### config.mk
export PLATFORM = asap7
export DESIGN_NAME = btn_sw_conditioner_flat
export DESIGN_NICKNAME = d
export VERILOG_FILES = /design/src/rtl/btn_sw_conditioner_if.sv /design/src/rtl/btn_sw_conditioner.sv /design/src/flat_wrapper.sv
export SDC_FILE = /design/constraint.sdc
export NUM_CORES = 1
export LEC_CHECK = 0
export BUFFER_PORTS_ARGS = -buffer_cell BUFx2_ASAP7_75t_R
export CAP_MARGIN = 0
export CELL_PAD_IN_SITES_DETAIL_PLACEMENT = 0
export CELL_PAD_IN_SITES_GLOBAL_PLACEMENT = 1
export CORE_ASPECT_RATIO = 0.5
export CORE_MARGIN = 1
export CORE_UTILIZATION = 29
export CORNER = BC
export DETAILED_ROUTE_END_ITERATION = 10
export PLACE_DENSITY = 0.6
export RECOVER_POWER = 100
export SLEW_MARGIN = 15
export SYNTH_ARGS = -nofsm -noshare
export SYNTH_HDL_FRONTEND = slang
export SYNTH_SLANG_ARGS = --single-unit
### constraint.sdc
# times in ps, capacitances in fF
create_clock -name clock -period 230 [get_ports clock]
set_input_delay 46 -clock clock [delete_from_list [all_inputs] [get_ports clock]]
set_output_delay 46 -clock clock [all_outputs]
set_load 0.5 [all_outputs]
### src/rtl/btn_sw_conditioner_if.sv
// Board-input conditioner bus: raw pins and snapshot acknowledge in, conditioned
// button/switch state and confirm strobe out.
interface btn_sw_conditioner_if #(
   parameter int unsigned SW_WIDTH = 16
);
   logic                btn_raw;
   logic [SW_WIDTH-1:0] sw_raw;
   logic                snap_ack;
   logic                confirm_pulse;
   logic                btn_level;
   logic [SW_WIDTH-1:0] sw_sync;
   logic [SW_WIDTH-1:0] sw_snapshot;
   logic                snap_valid;
   logic [7:0]          press_count;

   // Board / consumer side
   modport master (
      output btn_raw, sw_raw, snap_ack,
      input  confirm_pulse, btn_level, sw_sync, sw_snapshot, snap_valid, press_count
   );

   // Conditioner side
   modport slave (
      input  btn_raw, sw_raw, snap_ack,
      output confirm_pulse, btn_level, sw_sync, sw_snapshot, snap_valid, press_count
   );
endinterface

### src/rtl/btn_sw_conditioner.sv
// Synchronises the confirm button and slide switches, debounces the button and
// emits one confirm pulse plus a switch snapshot per accepted press.
module btn_sw_conditioner #(
   parameter int unsigned SW_WIDTH        = 16,
   parameter int unsigned SYNC_STAGES     = 2,
   parameter int unsigned DEBOUNCE_CYCLES = 1_000_000
) (
   input logic                  clock,
   input logic                  reset,
   btn_sw_conditioner_if.slave  bus
);
   localparam int unsigned CNT_W  = $clog2(DEBOUNCE_CYCLES);
   localparam int unsigned SYNC_W = SW_WIDTH + 1;
   localparam logic [CNT_W-1:0] CNT_LAST = CNT_W'(DEBOUNCE_CYCLES - 1);

   typedef enum logic [1:0] {
      IDLE       = 2'd0,
      PRESS_WAIT = 2'd1,
      PRESSED    = 2'd2,
      REL_WAIT   = 2'd3
   } state_t;

   logic [SYNC_W-1:0]   sync_q [SYNC_STAGES];
   logic                btn_s;
   logic [SW_WIDTH-1:0] sw_s;

   state_t              state_q, state_d;
   logic [CNT_W-1:0]    cnt_q, cnt_d;
   logic                accept_c;

   logic                pulse_q, pulse_d;
   logic                level_q, level_d;
   logic [SW_WIDTH-1:0] snap_q, snap_d;
   logic                valid_q, valid_d;
   logic [7:0]          count_q, count_d;

   // Button and switches share one synchroniser chain; button is the MSB
   always_ff @(posedge clock or negedge reset) begin
      if (!reset) begin
         for (int unsigned i = 0; i < SYNC_STAGES; i++) sync_q[i] <= '0;
      end else begin
         sync_q[0] <= {bus.btn_raw, bus.sw_raw};
         for (int unsigned i = 1; i < SYNC_STAGES; i++) sync_q[i] <= sync_q[i-1];
      end
   end

   assign btn_s = sync_q[SYNC_STAGES-1][SW_WIDTH];
   assign sw_s  = sync_q[SYNC_STAGES-1][SW_WIDTH-1:0];

   always_ff @(posedge clock or negedge reset) begin
      if (!reset) begin
         state_q <= IDLE;
         cnt_q   <= '0;
      end else begin
         state_q <= state_d;
         cnt_q   <= cnt_d;
      end
   end

   // Debounce: a level change is accepted only after DEBOUNCE_CYCLES stable samples
   always_comb begin
      state_d  = state_q;
      cnt_d    = cnt_q;
      accept_c = 1'b0;
      case (state_q)
         IDLE: begin
            if (btn_s) begin
               state_d = PRESS_WAIT;
               cnt_d   = '0;
            end
         end
         PRESS_WAIT: begin
            if (!btn_s) begin
               state_d = IDLE;
               cnt_d   = '0;
            end else if (cnt_q == CNT_LAST) begin
               state_d  = PRESSED;
               accept_c = 1'b1;
            end else begin
               cnt_d = cnt_q + CNT_W'(1);
            end
         end
         PRESSED: begin
            if (!btn_s) begin
               state_d = REL_WAIT;
               cnt_d   = '0;
            end
         end
         REL_WAIT: begin
            if (btn_s) begin
               state_d = PRESSED;
               cnt_d   = '0;
            end else if (cnt_q == CNT_LAST) begin
               state_d = IDLE;
            end else begin
               cnt_d = cnt_q + CNT_W'(1);
            end
         end
         default: begin
            state_d = IDLE;
            cnt_d   = '0;
         end
      endcase
   end

   // Capture wins over a coincident acknowledge
   always_comb begin
      pulse_d = accept_c;
      level_d = (state_d == PRESSED) || (state_d == REL_WAIT);
      snap_d  = snap_q;
      valid_d = valid_q;
      count_d = count_q;
      if (accept_c) begin
         snap_d  = sw_s;
         valid_d = 1'b1;
         count_d = count_q + 8'd1;
      end else if (bus.snap_ack) begin
         valid_d = 1'b0;
      end
   end

   always_ff @(posedge clock or negedge reset) begin
      if (!reset) begin
         pulse_q <= 1'b0;
         level_q <= 1'b0;
         snap_q  <= '0;
         valid_q <= 1'b0;
         count_q <= '0;
      end else begin
         pulse_q <= pulse_d;
         level_q <= level_d;
         snap_q  <= snap_d;
         valid_q <= valid_d;
         count_q <= count_d;
      end
   end

   assign bus.confirm_pulse = pulse_q;
   assign bus.btn_level     = level_q;
   assign bus.sw_sync       = sw_s;
   assign bus.sw_snapshot   = snap_q;
   assign bus.snap_valid    = valid_q;
   assign bus.press_count   = count_q;
endmodule

### src/flat_wrapper.sv
// flat-port wrapper written by rule: the top's interface ports become plain ports
module btn_sw_conditioner_flat 
#(
   parameter int unsigned SW_WIDTH        = 16,
   parameter int unsigned SYNC_STAGES     = 2,
   parameter int unsigned DEBOUNCE_CYCLES = 1_000_000
)
  (clock, reset, bus_btn_raw, bus_sw_raw, bus_snap_ack, bus_confirm_pulse, bus_btn_level, bus_sw_sync, bus_sw_snapshot, bus_snap_valid, bus_press_count);
  btn_sw_conditioner_if #(.SW_WIDTH(SW_WIDTH)) bus_i ();
  input logic clock;
  input logic reset;
  input wire logic [$bits(bus_i.btn_raw)-1:0] bus_btn_raw;
  input wire logic [$bits(bus_i.sw_raw)-1:0] bus_sw_raw;
  input wire logic [$bits(bus_i.snap_ack)-1:0] bus_snap_ack;
  output wire logic [$bits(bus_i.confirm_pulse)-1:0] bus_confirm_pulse;
  output wire logic [$bits(bus_i.btn_level)-1:0] bus_btn_level;
  output wire logic [$bits(bus_i.sw_sync)-1:0] bus_sw_sync;
  output wire logic [$bits(bus_i.sw_snapshot)-1:0] bus_sw_snapshot;
  output wire logic [$bits(bus_i.snap_valid)-1:0] bus_snap_valid;
  output wire logic [$bits(bus_i.press_count)-1:0] bus_press_count;
  assign bus_i.btn_raw = bus_btn_raw;
  assign bus_i.sw_raw = bus_sw_raw;
  assign bus_i.snap_ack = bus_snap_ack;
  assign bus_confirm_pulse = bus_i.confirm_pulse;
  assign bus_btn_level = bus_i.btn_level;
  assign bus_sw_sync = bus_i.sw_sync;
  assign bus_sw_snapshot = bus_i.sw_snapshot;
  assign bus_snap_valid = bus_i.snap_valid;
  assign bus_press_count = bus_i.press_count;
  btn_sw_conditioner #(.SW_WIDTH(SW_WIDTH), .SYNC_STAGES(SYNC_STAGES), .DEBOUNCE_CYCLES(DEBOUNCE_CYCLES)) u_core (.clock(clock), .reset(reset), .bus(bus_i));
endmodule
### asap7_excerpts/config.mk
# From asap7/config.mk (excerpt)
# A value set with ?= is a default, which the design's own settings replace.
export DONT_USE_CELLS          = *x1p*_ASAP7* *xp*_ASAP7*
export DONT_USE_CELLS          += SDF* ICG*
export MIN_ROUTING_LAYER       ?= M2
export MIN_CLK_ROUTING_LAYER   ?= M4
export MAX_ROUTING_LAYER       ?= M7
### asap7_excerpts/tech.lef
# From asap7/lef/asap7_tech_1x_201209.lef (excerpt)
LAYER M1
  TYPE ROUTING ;
  DIRECTION VERTICAL ;
  PITCH 0.036 ;
  WIDTH 0.018 ;
END M1
LAYER M2
  TYPE ROUTING ;
  DIRECTION HORIZONTAL ;
  WIDTH 0.018 ;
  PITCH 0.045 0.036 ;
END M2
LAYER M3
  TYPE ROUTING ;
  DIRECTION VERTICAL ;
  PITCH 0.036 ;
  WIDTH 0.018 ;
END M3
LAYER M4
  TYPE ROUTING ;
  DIRECTION HORIZONTAL ;
  PITCH 0.048 ;
  WIDTH 0.024 ;
END M4
LAYER M5
  TYPE ROUTING ;
  DIRECTION VERTICAL ;
  PITCH 0.048 ;
  WIDTH 0.024 ;
END M5
LAYER M6
  TYPE ROUTING ;
  DIRECTION HORIZONTAL ;
  PITCH 0.064 ;
  WIDTH 0.032 ;
END M6
LAYER M7
  TYPE ROUTING ;
  DIRECTION VERTICAL ;
  PITCH 0.064 ;
  WIDTH 0.032 ;
  TYPE ROUTING ;
  DIRECTION VERTICAL ;
END M7
# From asap7/lef/asap7sc7p5t_28_R_1x_220121a.lef (excerpt)
SITE asap7sc7p5t
  CLASS CORE ;
  SIZE 0.054 BY 0.270 ;
END asap7sc7p5t
### asap7_excerpts/setRC.tcl
# From asap7/setRC.tcl (excerpt)
# Resistance in kohm and capacitance in fF, per um of wire. Final timing uses extracted values instead.
set_layer_rc -layer M2 -resistance 4.62311E-02 -capacitance 1.84542E-01
set_layer_rc -layer M3 -resistance 3.63251E-02 -capacitance 1.53955E-01
set_layer_rc -layer M4 -resistance 2.03083E-02 -capacitance 1.89434E-01
set_layer_rc -layer M5 -resistance 1.93005E-02 -capacitance 1.71593E-01
set_layer_rc -layer M6 -resistance 1.18619E-02 -capacitance 1.76146E-01
set_layer_rc -layer M7 -resistance 1.25311E-02 -capacitance 1.47030E-01
set_wire_rc -signal -resistance 3.23151E-02 -capacitance 1.73323E-01
set_wire_rc -clock -resistance 5.13971E-02 -capacitance 1.44549E-01
### asap7_excerpts/cells.lib
/* Excerpt of the cell library that the flow read, with its values unchanged. Cells: for some kinds
   of gate, the type with the most total area after synthesis (run 1). Some cells of the worst setup
   path after synthesis (run 1) are included. Some of that path's arcs have their delay table, in
   full. Further tables are examples, with their first few index points only. Units and nominal
   conditions, the same in each file, are given once. Everything else is left out. */
/* asap7/lib/NLDM/asap7sc7p5t_AO_RVT_FF_nldm_211120.lib.gz */
library (asap7sc7p5t_AO_RVT_FF_nldm_211120) {
  delay_model : table_lookup;
  capacitive_load_unit (1,ff);
  leakage_power_unit : "1pW";
  time_unit : "1ps";
  voltage_unit : "1V";
  nom_temperature : 0;
  nom_voltage : 0.77;
  operating_conditions (PVT_0P77V_0C) {
    process : 1;
    temperature : 0;
    voltage : 0.77;
  }
  cell (AO21x1_ASAP7_75t_R) {
    area : 0.08748;
    leakage_power () {
      value : 82.0151;
    }
    pin (Y) {
      direction : output;
      function : "(A1 * A2) + (B)";
    }
    pin (A1) {
      direction : input;
      capacitance : 0.620008;
    }
    pin (A2) {
      direction : input;
      capacitance : 0.634173;
    }
    pin (B) {
      direction : input;
      capacitance : 0.634463;
    }
  }
}
/* asap7/lib/NLDM/asap7sc7p5t_INVBUF_RVT_FF_nldm_220122.lib.gz */
library (asap7sc7p5t_INVBUF_RVT_FF_nldm_211120) {
  cell (INVx1_ASAP7_75t_R) {
    area : 0.04374;
    leakage_power () {
      value : 32.6162;
    }
    pin (Y) {
      direction : output;
      function : "!A";
    }
    pin (A) {
      direction : input;
      capacitance : 0.683716;
    }
  }
}
/* asap7/lib/NLDM/asap7sc7p5t_OA_RVT_FF_nldm_211120.lib.gz */
library (asap7sc7p5t_OA_RVT_FF_nldm_211120) {
  cell (OA21x2_ASAP7_75t_R) {
    area : 0.10206;
    leakage_power () {
      value : 118.393;
    }
    pin (Y) {
      direction : output;
      function : "(A1 * B) + (A2 * B)";
    }
    pin (A1) {
      direction : input;
      capacitance : 0.618357;
    }
    pin (A2) {
      direction : input;
      capacitance : 0.64849;
    }
    pin (B) {
      direction : input;
      capacitance : 0.636321;
    }
  }
}
/* asap7/lib/NLDM/asap7sc7p5t_SIMPLE_RVT_FF_nldm_211120.lib.gz */
library (asap7sc7p5t_SIMPLE_RVT_FF_nldm_250407) {
  lu_table_template (delay_template_7x7) {
    variable_1 : input_net_transition;
    variable_2 : total_output_net_capacitance;
  }
  cell (OR3x1_ASAP7_75t_R) {
    area : 0.08748;
    pin (Y) {
      direction : output;
      function : "(A) + (B) + (C)";
      timing () {
        related_pin : "C";
        timing_sense : positive_unate;
        timing_type : combinational;
        cell_fall (delay_template_7x7) {
          index_1 ("5, 10, 20, 40, 80, 160, 320");
          index_2 ("0.72, 1.44, 2.88, 5.76, 11.52, 23.04, 46.08");
          values ( \
            "19.7481, 22.3152, 26.5745, 33.9556, 47.627, 74.3527, 127.546", \
            "20.6325, 23.1986, 27.4568, 34.8433, 48.5186, 75.2448, 128.466", \
            "22.3352, 24.8895, 29.1497, 36.5426, 50.231, 76.9363, 130.167", \
            "24.8863, 27.5249, 31.9081, 39.4055, 53.1461, 79.8719, 133.097", \
            "28.8688, 31.6153, 36.1276, 43.787, 57.6517, 84.5071, 137.781", \
            "35.5537, 38.5003, 43.2339, 51.0964, 65.1403, 92.0723, 145.468", \
            "46.9844, 50.262, 55.4162, 63.687, 78.1133, 105.19, 158.615" \
          );
        }
      }
    }
    pin (A) {
      direction : input;
      capacitance : 0.653695;
    }
    pin (B) {
      direction : input;
      capacitance : 0.613187;
    }
    pin (C) {
      direction : input;
      capacitance : 0.646268;
    }
  }
  cell (XOR2x2_ASAP7_75t_R) {
    area : 0.16038;
    pin (Y) {
      direction : output;
      function : "(A * !B) + (!A * B)";
      timing () {
        related_pin : "B";
        timing_sense : non_unate;
        timing_type : combinational;
        cell_rise (delay_template_7x7) {
          index_1 ("5, 10, 20, 40, 80, 160, 320");
          index_2 ("1.44, 2.88, 5.76, 11.52, 23.04, 46.08, 92.16");
          values ( \
            "23.7563, 26.3745, 30.8549, 38.8895, 54.2573, 84.6917, 145.422", \
            "25.3921, 28.0178, 32.4869, 40.5247, 55.8974, 86.3347, 147.082", \
            "28.3523, 30.9757, 35.4471, 43.4804, 58.8523, 89.293, 150.045", \
            "32.7811, 35.3928, 39.8584, 47.8967, 63.2699, 93.7107, 154.458", \
            "39.2371, 41.8523, 46.3264, 54.3679, 69.7531, 100.177, 160.907", \
            "48.7828, 51.403, 55.8866, 63.9474, 79.327, 109.777, 170.522", \
            "63.5591, 66.2051, 70.6985, 78.7952, 94.2042, 124.651, 185.44" \
          );
        }
      }
    }
    pin (A) {
      direction : input;
      capacitance : 0.995826;
    }
    pin (B) {
      direction : input;
      capacitance : 1.08174;
    }
  }
}
/* asap7/lib/NLDM/asap7sc7p5t_SEQ_RVT_FF_nldm_220123.lib */
library (asap7sc7p5t_SEQ_RVT_FF_nldm_220123) {
  power_lut_template (passive_power_template_7x1) {
    variable_1 : input_transition_time;
  }
  cell (DFFASRHQNx1_ASAP7_75t_R) {
    area : 0.37908;
    leakage_power () {
      value : 190.671;
    }
    pin (QN) {
      direction : output;
      function : "IQN";
    }
    pin (CLK) {
      direction : input;
      capacitance : 0.503152;
      internal_power () {
        when : "(!D * !RESETN * !SETN * !QN)";
        rise_power (passive_power_template_7x1) {
          index_1 ("5, 10");
          values ( \
            "0.3345, 0.32966" \
          );
        }
      }
    }
    pin (D) {
      direction : input;
      capacitance : 0.623429;
    }
    pin (RESETN) {
      direction : input;
      capacitance : 0.802909;
    }
    pin (SETN) {
      direction : input;
      capacitance : 1.16446;
    }
    ff (IQN,IQNN) {
      clear : "!SETN";
      clocked_on : "CLK";
      next_state : "!D";
      preset : "!RESETN";
    }
  }
}
The excerpt's cells in the synthesized netlist (run 1)
cells by type
  cell type                      number  area of all instances (µm²)
  DFFASRHQNx1                    82      31.085
  INVx1                          72      3.149
  AO21x1                         27      2.362
  OA21x2                         22      2.245
  OR3x1                          11      0.962
  XOR2x2                         4       0.642
  types not in the excerpt (26)  108     11.300
  all cells                      326     51.744

Cell delays on the worst setup path before layout (run 1)
Ideal clock, no wire load.

launch
  kind = register -> register
  launch clock arrival = 0.0 ps

arc by arc
  cell type    pins       edges         slew at the input (ps)  output load (fF)  arc delay (ps)
  DFFASRHQNx1  CLK -> QN  rise -> fall  0.0                     3.68              47.9
  OR5x2        B -> Y     fall -> fall  30.7                    4.68              47.4
  OR5x2        D -> Y     fall -> fall  22.8                    4.13              47.3
  OR3x1        B -> Y     fall -> fall  21.4                    1.72              26.1
  OR3x1        C -> Y     fall -> fall  13.6                    1.08              22.5
  XOR2x2       B -> Y     fall -> rise  10.9                    1.09              25.0
  AND2x4       B -> Y     rise -> rise  8.2                     0.62              13.0

end of the path
  arrival = 229.3 ps
  data required time = 215.5 ps
  setup slack = -13.9 ps

==> results of run 1 <==
cell usage after synthesis:
| library cell | instances | area share |
|---|---|---|
| OR4x1 | 5 | 0.0099 |
| BUFx2 | 24 | 0.034 |
| XOR2x2 | 4 | 0.012 |
| OA21x2 | 22 | 0.043 |
| AO32x1 | 1 | 0.0023 |
| TIEHIx1 | 1 | 0.00085 |
| INVx1 | 72 | 0.061 |
| XNOR2x2 | 10 | 0.031 |
| AO22x1 | 2 | 0.0051 |
| OR5x2 | 2 | 0.0051 |
| OR5x1 | 3 | 0.0068 |
| OR3x4 | 2 | 0.0051 |
| AND4x1 | 5 | 0.0099 |
| OR4x2 | 2 | 0.0045 |
| AO21x1 | 27 | 0.046 |
| OR3x1 | 11 | 0.019 |
| AND5x1 | 2 | 0.0045 |
| NAND2x1 | 4 | 0.0068 |
| DFFASRHQNx1 | 82 | 0.60 |
| NOR2x1 | 4 | 0.0068 |
| AND2x2 | 9 | 0.015 |
| AND2x4 | 1 | 0.0028 |
| OR2x4 | 3 | 0.0068 |
| OR2x2 | 6 | 0.010 |
| NOR2x2 | 1 | 0.0028 |
| OA211x2 | 1 | 0.0023 |
| NOR3x1 | 2 | 0.0062 |
| AOI21x1 | 1 | 0.0023 |
| AND3x1 | 5 | 0.0085 |
| AND5x2 | 1 | 0.0056 |
| OAI21x1 | 9 | 0.020 |
| BUFx3 | 2 | 0.0034 |
power by group through the flow:
stage | registers [W] | logic, W | clock network [W]
after floorplan | 0.000373 | 0.0000408 | 0
after global placement | 0.000373 | 0.0000667 | 0
after detailed placement | 0.000373 | 0.0000666 | 0
after CTS | 0.000362 | 0.0000733 | 0.000375
after global routing | 0.000363 | 0.0000784 | 0.000391
final | 0.000362 | 0.0000729 | 0.000366
layout make-up:
cell class,instances,area (µm²)
timing repair buffer,112,8.54
multi-input combinational,145,15.5
inverter,72,3.15
fill,872,107
clock inverter,6,1.30
tie,82,3.59
tap,68,1.98
sequential,82,31.1
clock buffer,10,1.15
worst min-delay path by stage:
stage | startpoint | to
final | reset | u_core.cnt_q[2]
after global routing | reset | u_core.cnt_q[2]
after CTS | bus_sw_raw[12] | u_core.sync_q[29]
after detailed placement | u_core.sync_q[29] | u_core.bus.sw_sync[12]
after global placement | u_core.sync_q[23] | u_core.bus.sw_sync[6]
after floorplan | reset | u_core.btn_s
kinds of logic (layout without fill, tap and decap cells):
group / after synthesis / after routing / synth area share
other: 1 / 82 / 0.000845
DFF: 82 / 82 / 0.601
AOI/OAI and AO/OA: 63 / 63 / 0.121
xor gates and xnor gates: 14 / 14 / 0.0434
and+or+nand+nor: 68 / 68 / 0.136
buffers and inverters: 98 / 200 / 0.0981
what timing repair did:
item,4_1_cts,5_1_grt
resized for setup,0,1
setup buffers,2,1
endpoints found under the setup margin,2,4
pin swaps,1,0
hold buffers,18,0
hold endpoints to repair,18,0
registers in the layout (all words and copies together) (netlist names):
| name | flops |
|---|---|
| u_core.cnt_q | 20 |
| u_core.sync_q | 17 |
| u_core.bus.sw_snapshot | 16 |
| u_core.bus.sw_sync | 16 |
| u_core.bus.press_count | 8 |
| u_core.btn_s | 1 |
| u_core.bus.btn_level | 1 |
| u_core.bus.confirm_pulse | 1 |
| u_core.bus.snap_valid | 1 |
| u_core.state_q | 1 |
metal layers:
metal	track usage	share of wire
M5	0.0202	0.048
M7	0	0
M4	0.0193	0.061
M2	0.117	0.43
M3	0.0941	0.46
M6	0	0
critical path: stages, from the launching register on:
cell and delay [ps]:
DFFASRHQNx1 44, OR5x2 41, OR5x2 47, OR3x1 26, OR3x1 21, XOR2x2 25, AND2x4 13
stage by stage:
stage	total power (W)	hold WS, ps
4_1_cts	0.000811	3.31
5_1_grt	0.000832	1.22
6_report	0.000801	2.86
3_3_place_gp	0.000440	30.9
3_5_place_dp	0.000440	31.1
2_1_floorplan	0.000414	29.1
==> results.ini, run 1 <==
[worst_setup_path]
reg2regPathDepth=6
r2r_slack_ps=-1
reg2reg_from=u_core.cnt_q[0]
startpoint=u_core.cnt_q[0]
worstPathArrival_ps=267
cp_max_fo=6
reg2reg_to=u_core.cnt_q[18]
start_kind=flip-flop
path_class=flip-flop to flip-flop
worstPathRequired_ps=266
endpoint=u_core.cnt_q[18]
worstSetupEndpointType=flip-flop

[clock_network]
cts_buffers=9
path_clk_slew_ps=20
root_buffer=BUFx4
tritoncts=done
cts_buffer_depth=2
htree_levels=3
clock_sinks=82
clk_latency_ps=49

[pwr]
leakage_nw=32.4
p_per_area_mw_per_mm2=12100
clkPwrFrac=0.457
ir_worst_vdd_mv=4.14
p_comb_frac=0.091
p_seq_frac=0.452
power.switching_w=0.000268
p_int_w=0.000533
p_sw_frac=0.335

[timing]
worst_slew_pin_slew_ps=76.4
period_needed_ps=231
slew_headroom=0.761
layout_setup_ws_ps=-1.19
maxSlewViolCount=0
fin_crit_sh=1.01
rsz0062_at_grt=yes
setup_violations=1
hold_viol_final=0
skew_ps=3.79
timing.fmax_mhz=4330
fin_setup_tns_ps=-1.19

[drt]
routed_wirelength_um=956
wl_per_cell_um=1.66
m3RoutedLength_um=443
m4_length_um=58
firstDrtPassIters=3
via_count=3377
wl_m2_um=408
routed_via_density=5.85
ant_nets=0
drt-initial-drc-count=90
drcViolationCount=0

[floorplan]
start_util=0.299
dieArea_um2=239
die_w_um=20.9
placementRows=34
io_pins=63
core-area_um2=173
die_h_um=11.4

[logic_synthesis]
yosysSeqAreaShare=0.601
synthDistinctLibCells=32
synth_seq_cells=82
syn_area_per_cell_um2=0.159
yosysWarnings=1
netlist_area_um2=51.7
syn_inst=326

[global_route]
grt_overflow=0
grt_max_degree=25
grt_pass1_wl_um=1560
first_global_vias=3145
grt.total_usage=0.0507

[status]
status=finished, violations left
violations=negative setup slack

[place]
place_area_um2=62.4
port_buffers=62
dp_slack_ps=1.09
placed_cells_incl_taps=540
dp_hpwl_um=711
globalplace.congestion=0.560

[layout]
final_util=0.383
final_common_cell=BUFx2
fin_area_um2=66.3
final_cells=577
syn_to_final_growth_pct=28.1
antenna_cells=0
layout_common_cells=BUFx2, DFFASRHQNx1, TIEHIx1
nNetsFinal=524
drive_gt1_frac=0.375

[hold_path]
hold_path.class=primary input to asynchronous set/reset pin

[job]
cap_violations=0

Note: power is estimated with default switching activity, not from simulation.
==> run 2, diff against run 1 <==
REMOVE_ABC_BUFFERS = 1   (was unset)
==> results.ini, run 2 (synthesized netlist as in run 1, its figures left out) <==
[status]
status=finished clean

[clock_network]
path_clk_slew_ps=22  ; +2 ps
clk_latency_ps=48  ; about the same
tritoncts=done
clock_sinks=82  ; unchanged
cts_buffers=9  ; unchanged
cts_buffer_depth=2  ; unchanged
root_buffer=BUFx4
htree_levels=3  ; unchanged
post_cts.repair.setup_buffers=0  ; -2

[layout]
fin_area_um2=65.5  ; -1.2%
top_regs=u_core.cnt_q x20, u_core.sync_q x17
nNetsFinal=521  ; -0.57%
antenna_cells=0  ; unchanged
regMostFlops=u_core.cnt_q
final_common_cell=BUFx2
drive_gt1_frac=0.375  ; about the same
final_util=0.378  ; -0.00472
largest_register_ffs=20  ; unchanged
final_cells=574  ; -0.52%
layout_common_cells=BUFx2, DFFASRHQNx1, TIEHIx1
syn_to_final_growth_pct=26.5

[global_route]
grt.total_usage=0.0509  ; +0.000168
first_global_vias=3219  ; +2.4%
grt_pass1_wl_um=1550  ; -0.70%
grt_overflow=0  ; unchanged
grt_max_degree=29  ; +16%

[timing]
skew_ps=3.23  ; -0.566 ps
rsz0062_at_grt=yes
maxSlewViolCount=0  ; unchanged
worst_slew_pin_slew_ps=94.4  ; +18.0 ps
timing.fmax_mhz=4370  ; +1.0%
hold_viol_final=0  ; unchanged
setup_violations=0  ; -1
whs_ps=5.28  ; +2.42 ps
period_needed_ps=229  ; -2.31 ps
slew_headroom=0.705  ; -0.0564
fin_crit_sh=0.995  ; -0.0101

[floorplan]
placementRows=34  ; unchanged
die_w_um=20.9  ; unchanged
die_h_um=11.4  ; unchanged
start_util=0.299  ; unchanged
io_pins=63  ; unchanged
core-area_um2=173  ; unchanged
dieArea_um2=239  ; unchanged

[worst_setup_path]
worstPathArrival_ps=264  ; -3 ps
reg2regPathDepth=6  ; unchanged
worstSetupEndpointType=flip-flop
worstPathRequired_ps=265  ; about the same
start_kind=flip-flop
path_class=flip-flop to flip-flop
cp_max_fo=6  ; unchanged

[pwr]
leakage_nw=31.8  ; -2.0%
ir_worst_vdd_mv=3.14  ; -24%
p_comb_frac=0.094  ; +0.003
p_sw_frac=0.339  ; +0.00488
p_per_area_mw_per_mm2=11700  ; -3.3%
p_int_w=0.000505  ; -5.2%
p_seq_frac=0.474  ; +0.022
power.switching_w=0.000260  ; -3.1%
clkPwrFrac=0.432  ; -0.025
power_w=0.000765  ; -4.5%

[drt]
ant_nets=0  ; unchanged
routed_wirelength_um=940  ; -1.7%
drt-initial-drc-count=84  ; -6.7%
firstDrtPassIters=4  ; +1
via_count=3306  ; -2.1%
wl_per_cell_um=1.64  ; -1.2%
drcViolationCount=0  ; unchanged
routed_via_density=5.76  ; -1.6%

[place]
place_area_um2=62.5  ; +0.19%
placed_cells_incl_taps=540  ; unchanged
port_buffers=62  ; unchanged
globalplace.congestion=0.531  ; -5.3%
dp_hpwl_um=700  ; -1.4%

[hold_path]
hold_path.class=primary input to flip-flop
worstHoldPathCells=2

[job]
cap_violations=0  ; unchanged

[run 2: layout make-up]
cell class / instances / area, µm²
Clock buffer: 10 / 0.991
Clock inverter: 6 / 0.816
Fill cell: 883 / 108
Inverter: 72 / 3.15
Multi-Input combinational cell: 145 / 15.6
Sequential cell: 82 / 31.1
Tap cell: 68 / 1.98
Tie cell: 82 / 3.59
Timing Repair Buffer: 109 / 8.25
[run 2: power groups by stage]
stage	clock (W)	sequential, W	combinational (W)
final	0.000330	0.000362	0.0000722
after global routing	0.000354	0.000363	0.0000779
after CTS	0.000340	0.000362	0.0000742
after detailed placement	0	0.000373	0.0000673
after global placement	0	0.000373	0.0000673
after floorplan	0	0.000374	0.0000325
[run 2: path summary, 6_finish.rpt]
check | start | to | slack (ps)
max in group asynchronous | reset | u_core.sync_q[30] | 136
hold reg to reg | u_core.sync_q[29] | u_core.bus.sw_sync[12] | 28
setup reg to reg | u_core.cnt_q[4] | u_core.cnt_q[18] | 1
min in group asynchronous | reset | u_core.cnt_q[3] | 9
setup / recovery | u_core.cnt_q[4] | u_core.cnt_q[18] | 1
hold / removal | bus_sw_raw[10] | u_core.sync_q[27] | 5
[run 2: what timing repair did]
action,4_1_cts,5_1_grt
pin swaps,1,0
gates resized for setup,0,1
hold buffers,18,0
endpoints found under the setup margin,1,3
hold endpoints to repair,18,0
[run 2: worst max-delay path: stages (launching register included)]
cell and delay (ps):
DFFASRHQNx1 44, OR5x2 41, OR5x2 41, OR3x1 26, OR3x1 23, XOR2x2 25
AND2x4 13
[run 2: stage by stage]
step,setup slack [ps],setup TNS (ps)
after floorplan,-37.8,-138
after global placement,1.93,0
after detailed placement,-0.779,-0.779
after CTS,1.39,0
after global routing,-5.43,-8.52
final,1.12,0
[run 2: metal layers]
| layer | vias to the layer above | track usage | routed length [µm] |
|---|---|---|---|
| M1 | 1286 | - | - |
| M3 | 119 | 0.0969 | 441 |
| M7 | - | 0 | 0 |
| M6 | 0 | 0 | 0 |
| M2 | 1841 | 0.113 | 384 |
| M4 | 60 | 0.0181 | 63 |
| M5 | 0 | 0.0224 | 50 |
==> run 3, diff against run 2 <==
ABC_AREA = 1   (was unset)
CORE_UTILIZATION = 43   (was 29)
PLACE_DENSITY = 0.8   (was 0.6)
==> results.ini, run 3 <==
[status]
status=finished clean

[place]
dp_hpwl_um=758  ; +8.2%
port_buffers=62  ; unchanged
placed_cells_incl_taps=608  ; +13%
globalplace.congestion=0.563  ; +6.1%

[clock_network]
cts_buffer_depth=2  ; unchanged
htree_levels=3  ; unchanged
clock_sinks=82  ; unchanged
root_buffer=BUFx4
cts_buffers=9  ; unchanged
post_cts.repair.setup_buffers=0  ; unchanged
clk_latency_ps=49  ; about the same
tritoncts=done
path_clk_slew_ps=22  ; about the same

[layout]
top_regs=u_core.cnt_q x20, u_core.sync_q x17
final_cells=641  ; +12%
final_common_cell=BUFx2
largest_register_ffs=20  ; unchanged
nNetsFinal=594  ; +14%
syn_to_final_growth_pct=19.1
layout_common_cells=BUFx2, INVx1, DFFASRHQNx1, TIEHIx1, NOR2x1
final_util=0.519  ; +0.141
antenna_cells=0  ; unchanged
regMostFlops=u_core.cnt_q
drive_gt1_frac=0.276  ; -0.0992

[drt]
wl_per_cell_um=1.58  ; -3.3%
routed_wirelength_um=1020  ; +8.0%
wl_m2_um=418  ; +8.9%
drt-initial-drc-count=104  ; +24%
routed_via_density=5.88  ; +2.1%
drcViolationCount=0  ; unchanged
m3RoutedLength_um=495  ; +12%
via_count=3768  ; +14%
firstDrtPassIters=3  ; -1
ant_nets=0  ; unchanged
m4_length_um=62  ; -1.6%

[timing]
setup_violations=0  ; unchanged
maxSlewViolCount=0  ; unchanged
fin_crit_sh=0.952  ; -0.0428
slew_headroom=0.738  ; +0.0325
period_needed_ps=219  ; -9.85 ps
rsz0062_at_grt=no
timing.fmax_mhz=4570  ; +4.5%
hold_viol_final=0  ; unchanged
worst_slew_pin_slew_ps=84.0  ; -10.4 ps
skew_ps=3.81  ; +0.585 ps
fin_setup_tns_ps=0  ; unchanged

[worst_setup_path]
worstSetupEndpointType=flip-flop
crit_chain=INVx4, NAND2x1, NOR2x1, INVx3, NOR3x1, NAND3x2, NOR2x2, BUFx3, XOR2x2
reg2reg_to=u_core.bus.press_count[0]
reg2reg_from=u_core.cnt_q[14]
start_kind=flip-flop
worstPathArrival_ps=255  ; -9 ps
r2r_slack_ps=11  ; +10 ps
worst-path-buf-inv=3  ; +3
reg2regPathDepth=9  ; +3
cpMaxStageDelayCell=DFFASRHQNx1
worstPathRequired_ps=266  ; about the same
slowest_delay_ps=63  ; +18 ps
cp_max_fo=12  ; +6
path_class=flip-flop to flip-flop
crit_family=simple AND/OR/NAND/NOR gates
path_depth=9  ; +3

[pwr]
leakage_nw=33.1  ; +4.1%
power_w=0.000785  ; +2.6%
p_per_area_mw_per_mm2=10700  ; -8.2%
ir_worst_vdd_mv=2.65  ; -15%

[logic_synthesis]
synth.top_cells.by_count=INVx1, DFFASRHQNx1, NOR2x1
synth_comb_area_leader=simple AND/OR/NAND/NOR gates
async_reset_ff_frac=1.00  ; unchanged
yosysWarnings=1  ; unchanged
synth_seq_cells=82  ; unchanged
yosysMostFrequentCell=INVx1
yosys.area_share.simple=0.291  ; +0.155
yosysSeqAreaShare=0.506  ; -0.0949
syn_area_per_cell_um2=0.149  ; -6.0%
synthXorXnorAreaFrac=0.0316  ; -0.0118
synth_top_area_frac=0.506  ; -0.0949
synth_area_leaders=DFFASRHQNx1, NOR2x1, INVx1, NAND2x1, NOR2x2
syn_inst=412  ; +26%
synthDistinctLibCells=36  ; +13%
synth_ff_type=DFFASRHQNx1
netlist_area_um2=61.5  ; +19%
synth_adder_area_share=0  ; unchanged
yosysTopAreaCell=DFFASRHQNx1
synth_compound_area_frac=0.0709  ; -0.0502

[global_route]
grtUsagem3=0.132  ; +0.0349
grt_max_degree=27  ; -6.9%
grt.total_usage=0.0667  ; +0.0158
grt_pass1_wl_um=1700  ; +9.6%
busiest_layer=M2
use_m2=0.153  ; +0.0395
first_global_vias=3625  ; +13%
grt_overflow=0  ; unchanged
use_m4=0.0197  ; +0.00160

[floorplan]
die_h_um=10.5  ; -8.7%
core-area_um2=141  ; -18%
die_w_um=18.9  ; -9.5%
placementRows=31  ; -8.8%
start_util=0.436  ; +0.137
io_pins=63  ; unchanged
dieArea_um2=198  ; -17%

[hold_path]
hold_start=bus_sw_raw[15]
hold_path.class=primary input to flip-flop
whs_endpoint=u_core.sync_q[32]
worstHoldPathCells=2  ; unchanged

[job]
cap_violations=0  ; unchanged

==> run 3: changes by cell type after synthesis, sizes merged, moves of 9 or more <==
cell,before,now
AND3,5,24
OA21,22,4
NAND2,4,34
NAND3,0,16
OR3,13,1
NOR2,5,65
INV,72,91
AO21,27,9
OAI21,9,18
==> run 3: how the worst max path moves through the flow <==
stage                         startpoint                        end  slack, ps
detailed placement       u_core.cnt_q[0]  u_core.bus.press_count[5]         18
global placement         u_core.cnt_q[0]  u_core.bus.press_count[3]         21
CTS                      u_core.cnt_q[0]  u_core.bus.press_count[7]         15
global route                u_core.btn_s            u_core.cnt_q[7]          3
floorplan           u_core.bus.btn_level  u_core.bus.press_count[0]        -13
finish                  u_core.cnt_q[14]  u_core.bus.press_count[0]         11
==> run 3: cell families (layout without fill, tap and decap cells) <==
family	count (synthesis)	after routing
buffers and inverters	112	198
other	1	82
xor gates and xnor gates	12	12
AOI/OAI and AO/OA	39	39
and+or+nand+nor	166	166
DFF	82	82
==> run 3: final cells by class <==
type | instances | area, µm²
clock buffers | 10 | 1.09
clock inverters | 6 | 0.802
fillers | 773 | 67.8
inverters | 91 | 4.21
multi-input cells | 217 | 23.9
flip-flops and latches | 82 | 31.1
well taps | 62 | 1.81
tie cells | 82 | 3.59
repair buffers | 91 | 6.72
==> run 3: metal layers <==
metal | vias to the layer above | part of all wire
M5 | 0 | 0.038
M3 | 144 | 0.49
M4 | 51 | 0.061
M7 | - | 0
M2 | 2104 | 0.41
M6 | 0 | 0
M1 | 1469 | -
==> run 3: stage by stage <==
stage / setup slack (ps) / area, µm² / hold WS [ps]
6_report: 11.0 / 73.2 / 4.79
5_1_grt: 2.93 / 73.2 / 2.30
4_1_cts: 14.7 / 73.7 / 3.98
3_5_place_dp: 18.1 / 70.6 / 31.1
3_3_place_gp: 21.2 / 70.6 / 31.0
2_1_floorplan: -13.0 / 63.1 / 29.1
==> run 3: power breakdown <==
part	switching [W]	internal, W	leakage, nW
Sequential	0.00000824	0.000358	8.85
Combinational	0.0000487	0.0000231	22.9
Clock	0.000213	0.000134	1.30
==> run 3: what timing repair did <==
item / 4_1_cts / 5_1_grt
setup endpoints to repair: 0 / 0
endpoints found under the hold margin: 17 / 0
gates resized for setup: 0 / 0
hold buffers: 17 / 0
